File: config.mk
export PLATFORM = asap7
export DESIGN_NAME = step_ctrl
export DESIGN_NICKNAME = d
export VERILOG_FILES = /design/src/rtl/step_ctrl.sv
export SDC_FILE = /design/constraint.sdc
export NUM_CORES = 1
export LEC_CHECK = 0
export BUFFER_PORTS_ARGS = -buffer_cell BUFx2_ASAP7_75t_R
export CAP_MARGIN = 20
export CORE_MARGIN = 1
export CORE_UTILIZATION = 54
export CORNER = TC
export DETAILED_ROUTE_END_ITERATION = 8
export PLACE_DENSITY = 0.88
export SLEW_MARGIN = 15
export SYNTH_ARGS = -nofsm -noshare
export SYNTH_HDL_FRONTEND = slang
export SYNTH_SLANG_ARGS = --single-unit
File: constraint.sdc
# times in ps, capacitances in fF
create_clock -name clk -period 320 [get_ports clk]
set_input_delay 32 -clock clk [delete_from_list [all_inputs] [get_ports clk]]
set_output_delay 32 -clock clk [all_outputs]
set_load 2 [all_outputs]
File: src/rtl/step_ctrl.sv
// step_ctrl: clock-enable controller for a teaching CPU.
// Issues single-cycle cpu_en pulses from either a slow tick (RUN mode) or a
// debounced pushbutton (STEP mode); a halt request freezes it until reset.
// Optional feature: define STEP_COUNT_EN to build the saturating step_count
// counter; otherwise step_count is tied to zero.
module step_ctrl #(
    parameter int DEBOUNCE_CYCLES = 1_000_000
) (
    input  logic        clk,
    input  logic        rst_n,
    input  logic        tick_in,
    input  logic        run_sw,
    input  logic        step_btn,
    input  logic        halt,
    output logic        cpu_en,
    output logic        running,
    output logic [31:0] step_count
);

    localparam int CW = $clog2(DEBOUNCE_CYCLES) + 1;
    localparam logic [CW-1:0] CNT_MAX = CW'(DEBOUNCE_CYCLES - 1);

    typedef enum logic [1:0] {
        ST_STEP,
        ST_RUN,
        ST_HALT
    } state_t;

    state_t        state;
    logic [1:0]    tick_sync;
    logic [1:0]    run_sync;
    logic [1:0]    btn_sync;
    logic          tick_prev;
    logic          btn_acc;
    logic          btn_acc_prev;
    logic [CW-1:0] db_cnt;
    logic          tick_evt;
    logic          step_evt;

    // Two-flop synchronizers for the asynchronous board inputs.
    // NOTE: sequential state uses non-blocking (<=) so every flop samples the
    // pre-edge value of its neighbours, which is what makes a shift chain work.
    always_ff @(posedge clk) begin
        if (!rst_n) begin
            tick_sync <= 2'b00;
            run_sync  <= 2'b00;
            btn_sync  <= 2'b00;
            tick_prev <= 1'b0;
        end else begin
            tick_sync <= {tick_sync[0], tick_in};
            run_sync  <= {run_sync[0], run_sw};
            btn_sync  <= {btn_sync[0], step_btn};
            tick_prev <= tick_sync[1];
        end
    end

    // Debounce: accept a new button level only after it has differed from the
    // accepted level for DEBOUNCE_CYCLES consecutive samples.
    always_ff @(posedge clk) begin
        if (!rst_n) begin
            db_cnt       <= '0;
            btn_acc      <= 1'b0;
            btn_acc_prev <= 1'b0;
        end else begin
            btn_acc_prev <= btn_acc;
            if (btn_sync[1] == btn_acc) begin
                db_cnt <= '0;
            end else if (db_cnt == CNT_MAX) begin
                btn_acc <= btn_sync[1];
                db_cnt  <= '0;
            end else begin
                db_cnt <= db_cnt + CW'(1);
            end
        end
    end

    // Single-cycle events; both are pure functions of registers, so no
    // combinational feedback or latch can arise here.
    assign tick_evt = tick_sync[1] & ~tick_prev;
    assign step_evt = btn_acc & ~btn_acc_prev;

    // Mode FSM with registered cpu_en/running. Events are judged against the
    // current state; halt overrides everything. The ~cpu_en term keeps pulses
    // apart when a mode switch lines up two events in adjacent cycles.
    always_ff @(posedge clk) begin
        if (!rst_n) begin
            state   <= ST_STEP;
            cpu_en  <= 1'b0;
            running <= 1'b0;
        end else if (halt) begin
            state   <= ST_HALT;
            cpu_en  <= 1'b0;
            running <= 1'b0;
        end else begin
            case (state)
                ST_STEP: begin
                    cpu_en <= step_evt & ~cpu_en;
                    if (run_sync[1]) begin
                        state   <= ST_RUN;
                        running <= 1'b1;
                    end
                end
                ST_RUN: begin
                    cpu_en <= tick_evt & ~cpu_en;
                    if (!run_sync[1]) begin
                        state   <= ST_STEP;
                        running <= 1'b0;
                    end
                end
                default: begin
                    cpu_en  <= 1'b0;
                    running <= 1'b0;
                end
            endcase
        end
    end

`ifdef STEP_COUNT_EN
    logic [31:0] count_q;

    // Saturating count of issued cpu_en pulses.
    always_ff @(posedge clk) begin
        if (!rst_n) begin
            count_q <= 32'd0;
        end else if (cpu_en && (count_q != 32'hFFFF_FFFF)) begin
            count_q <= count_q + 32'd1;
        end
    end

    assign step_count = count_q;
`else
    assign step_count = 32'd0;
`endif

endmodule

## Word level (Yosys, flattened, before mapping)

Cells that the tools add are included.

| word-level totals | value |
|---|---|
| word-level logic and storage cells | 45 |
| register bits after elaboration | 34 |
| output and inout bits | 34 |

| cells by class | value |
|---|---|
| mux-type cells | 8 |
| equality and inequality tests | 7 |
| add/sub/neg operators | 1 |
| bitwise operators | 9 |
| reduce and logical (&&, ||, !) cells | 9 |

Operators with widths:

| kind | number |
|---|---|
| $add 21x1->21 const B | 1 |
| $eq 21x20->1 const B | 1 |
| $mux 2 | 3 |
| $ne 3x3->1 const B | 2 |
| $reduce_and 3->1 | 2 |
| $not 1->1 | 5 |
| $and 1x1->1 | 4 |
| $ne 2x2->1 const B | 2 |
| $pmux 1 s2 | 2 |
| $pmux 2 s2 | 1 |
| $reduce_and 2->1 | 2 |
| $reduce_bool 3->1 | 1 |
| $reduce_or 3->1 | 1 |
| $eq 2x1->1 const B | 1 |
| $logic_not 2->1 | 1 |
| $mux 1 | 2 |
| $reduce_bool 2->1 | 1 |
| $reduce_or 2->1 | 1 |
| $eq 1x1->1 | 1 |

## Depth between registers and ports, before layout

| logic depth | value |
|---|---|
| word-level depth | 4 |
| depth in mapped cells | 7 |
| gate-level depth less buffers | 5 |

## Worst setup path before layout

No wires, ideal clock.

| timing path | value |
|---|---|
| path type | register -> register |
| start point | reg db_cnt[0] |
| end point | reg db_cnt[19] |
| cell stages (with the launch flop) | 8 |
| buffers on the path | 2 |
| arrival | 281.6 ps |
| setup slack | 18.3 ps |
| clock period less this slack | 301.7 ps |
| cell sequence | DFFHQNx1 -> OR5x1 -> BUFx3 -> OR4x1 -> BUFx6f -> OR4x1 -> NAND2x1 -> AND3x2 |

| between the ends | value |
|---|---|
| word-level cells in the longest chain between the ends | 2 |

RTL lines:

| item | RTL line | RTL |
|---|---|---|
| start, declared | 36 | `logic [CW-1:0] db_cnt;` |
| start signal, assigned | 72 | `db_cnt <= db_cnt + CW'(1);` |
| parallel branches: the longest is 2 deep, another holds $add 21x1->21 | - |  |

Parallel ways; which one is timed is not known.
A chain may end at the register's enable or synchronous reset.

## Final worst setup path

| timing path | value |
|---|---|
| start point | reg db_cnt[1] |
| end point | reg db_cnt[11] |

Same word-level chain as after synthesis.

==> impl_results.md <==
- CTS Hold Bufs: 3
- Critical path type: register to register
- Combinational family with the most area after synthesis: simple AND/OR/NAND/NOR gates
- Clk sinks: 34
- End of the worst register-to-register path: db_cnt[11]$_SDFF_PP0_
- Vias per cell: 5.217
- Final Slew Violations: 0
- Resize count post-CTS: 0
- Final HPWL DP: 229.2 um
- DR pass1 iterations: 3
- RePlAce Congestion: 0.4791
- Dominant cell type by area after synthesis: DFFHQNx1
- Hold_ws: 12.57 ps
- Cell family with most CP delay: simple AND/OR/NAND/NOR gates
- Xor/xnor share of the synthesized area: 4.428%
- Cells after Synth: 174
- Post-CTS setup buffer count: 0
- Wire length per cell: 1.233 um
- Final WS setup: 15.49 ps
- Type of destination of the critical path: register
- Max FO, Critical Path: 6
- I/O pin count: 40
- Routed wire length: 296 um
- Placed cell count: 228
- Max_slew headroom: 81.12%
- Post-Syn Area: 22.06 um^2
- Power per cell area: 9010 nW/um^2
- Hold Crit Start: tick_in
- CP required: 358 ps
- Max Cap Viol: 0
- Iter 0 DRT Violations: 18
- Worst-Skew Late Latency: 52 ps
- Final ANT Viol Nets: 0
- First-pass GRT wire length: 491 um
- Min Tclk post-route: 304.5 ps
- Simple logic cell fraction of the synthesized area: 28.55%
- Avg Cell Area, Syn: 0.1268 um^2
- Setup crit start: db_cnt[1]$_SDFF_PP0_
- Critical path's slowest cell: DFFHQNx1
- Die Height: 8.391 um
- CTS buffer count: 5
- Number of synthesized register bits: 34
- Most frequent cell after synthesis: BUFx2
- DP Worst Slack: 17.36 ps
- Vias in the first global route: 1264
- # port buffers: 7
- Main synth FF type: DFFHQNx1
- H-tree depth: 2
- Crit-path max cell delay: 70 ps
- Crit. path cell count: 6
- WP buf/inv: 1
- Clock root cell: BUFx2
- Peak supply drop: 2.868 mV
- Ant diodes: 0
- Worst r2r src: db_cnt[1]$_SDFF_PP0_
- Post-synthesis cell type count: 25
- Part of the cycle the worst path needs: 95.16%
- Async S/R FF share, synth: 0%
- Top cell type's share of synthesized area: 44.94%
- Vias: 1252
- Core ar.: 39.23 um^2
- Worst-Margin Slew: 60.40 ps
- Hold Path Stages: 3
- Top cell by count, worst path: OR4x1
- Setup Skew: 5.152 ps
- Largest net degree at the start of global routing: 15
- Final Setup Violations: 0
- Largest cells by area after synthesis: DFFHQNx1, BUFx2, AND3x1
- Fin nets: 199
- Clk buf depth: 2
- Adder-cell area share of the yosys netlist: 0.5948%
- GRT overflow: 0
- Commonest cells in the synthesized netlist: BUFx2, DFFHQNx1, AND3x1
- Static leakage: 20.51 nW
- HP Class: input port to register
- CTS clock-pin slew for the worst setup and hold paths: 33 ps
- Drt drc: 0
- Die width: 8.391 um
- CTS tree: done
- Register area share after synthesis: 44.94%
- Worst Path Arrival: 343 ps
- Critical-path cell list: OR5x1, BUFx3, OR4x1, OR4x1, NAND2x1, AND3x1
- Critical Path End: db_cnt[11]$_SDFF_PP0_
- Warnings from Yosys: 1
- Initial Util: 56.23%
- Worst R2R Setup Slack: 15 ps
- Final Hold Fails: 0
- Post-Layout Cell Count: 240
- Compound-gate portion of the synthesized area: 5.552%
- Rows: 23
- Share of cells above drive strength 1: 27.84%
- Layout area overhead: 9.515%
- Die area: 70.41 um^2
- Cells on worst reg2reg path: 6
- Total GRT Usage: 5.619%
- CP Launch Type: register
- Status: finished, final reports clean
- Max Clock Freq: 3284 MHz
- Unrepaired setup endpoints after global routing: no
- Fin util: 61.58%
- Setup TNS: 0 ps
==> cell families after synthesis <==
family,count (synthesis)
AO/OA/AOI/OAI,11
adder cells (fa/ha/maj),1
other,1
buffers and inverters,52
AND/OR/NAND/NOR,69
flip-flops,34
XOR/XNOR,6
==> where the power goes <==
group | total (mW) | switching, mW | internal, mW | leakage, nW
combinational | 0.0127 | 0.00850 | 0.00416 | 12.2
clock | 0.0779 | 0.0403 | 0.0376 | 0.853
sequential | 0.127 | 0.000973 | 0.126 | 7.49
total | 0.218 | 0.0498 | 0.168 | 20.5
==> how the worst min path moves through the flow <==
stage / endpoint
after global routing: tick_sync[0]$_SDFF_PN0_
after CTS: state[1]$_SDFFE_PN0P_
after global placement: tick_sync[0]$_SDFF_PN0_
after floorplan: running$_SDFFE_PP0P_
after detailed placement: tick_sync[0]$_SDFF_PN0_
final: tick_sync[0]$_SDFF_PN0_
==> state kept, by name, summed over array words and instances (netlist names) <==
name and count:
state 2, running 1, btn_acc 1, run_sync 2
tick_prev 1, btn_acc_prev 1, btn_sync 2, tick_sync 2
cpu_en 1, db_cnt 21
==> per-layer routing <==
| metal | up-vias | GRT usage, % | routed length (um) |
|---|---|---|---|
| M1 | 543 | - | - |
| M2 | 621 | 10.43 | 104 |
| M3 | 67 | 10.81 | 132 |
| M4 | 21 | 3.782 | 40 |
| M5 | 0 | 2.836 | 19 |
| M6 | 0 | 0 | 0 |
| M7 | - | 0 | 0 |
==> worst reg2reg max path, stage by stage, from the launching register on <==
cell and delay, ps:
DFFHQNx1 70, OR5x1 52, BUFx3 28, OR4x1 54, OR4x1 48, NAND2x1 14, AND3x1 26
==> through the flow <==
| stage | power [mW] | area, um^2 |
|---|---|---|
| 2_1_floorplan | 0.1488 | 23.42 |
| 4_1_cts | 0.2183 | 24.09 |
| 3_5_place_dp | 0.1441 | 23.11 |
| 5_1_grt | 0.2229 | 24.16 |
| 3_3_place_gp | 0.1440 | 23.11 |
| 6_report | 0.2177 | 24.16 |
==> area by class of cell <==
cell class	count	area, um^2
clock buffer	8	0.7582
timing repair buffer	19	1.502
multi-input combinational	87	8.631
tie	32	1.400
inverter	14	0.6124
tap	46	1.341
sequential	34	9.914
fill	204	15.08
==> placed cells by master, fill, tap and decap left out <==
master,instances
AND2x2,13
AND3x1,15
AND3x2,1
AND4x1,5
AND5x1,1
AO21x1,1
BUFx10,1
BUFx2,17
BUFx3,8
BUFx4f,1
DFFHQNx1,34
INVx1,14
MAJx2,1
NAND2x1,12
NOR2x1,4
OA211x2,3
OA21x2,2
OAI21x1,5
OR2x2,2
OR3x1,8
OR4x1,6
OR5x1,2
TIELOx1,32
XNOR2x1,1
XNOR2x2,1
XOR2x2,4
Note: power is estimated with default switching activity, not from simulation.
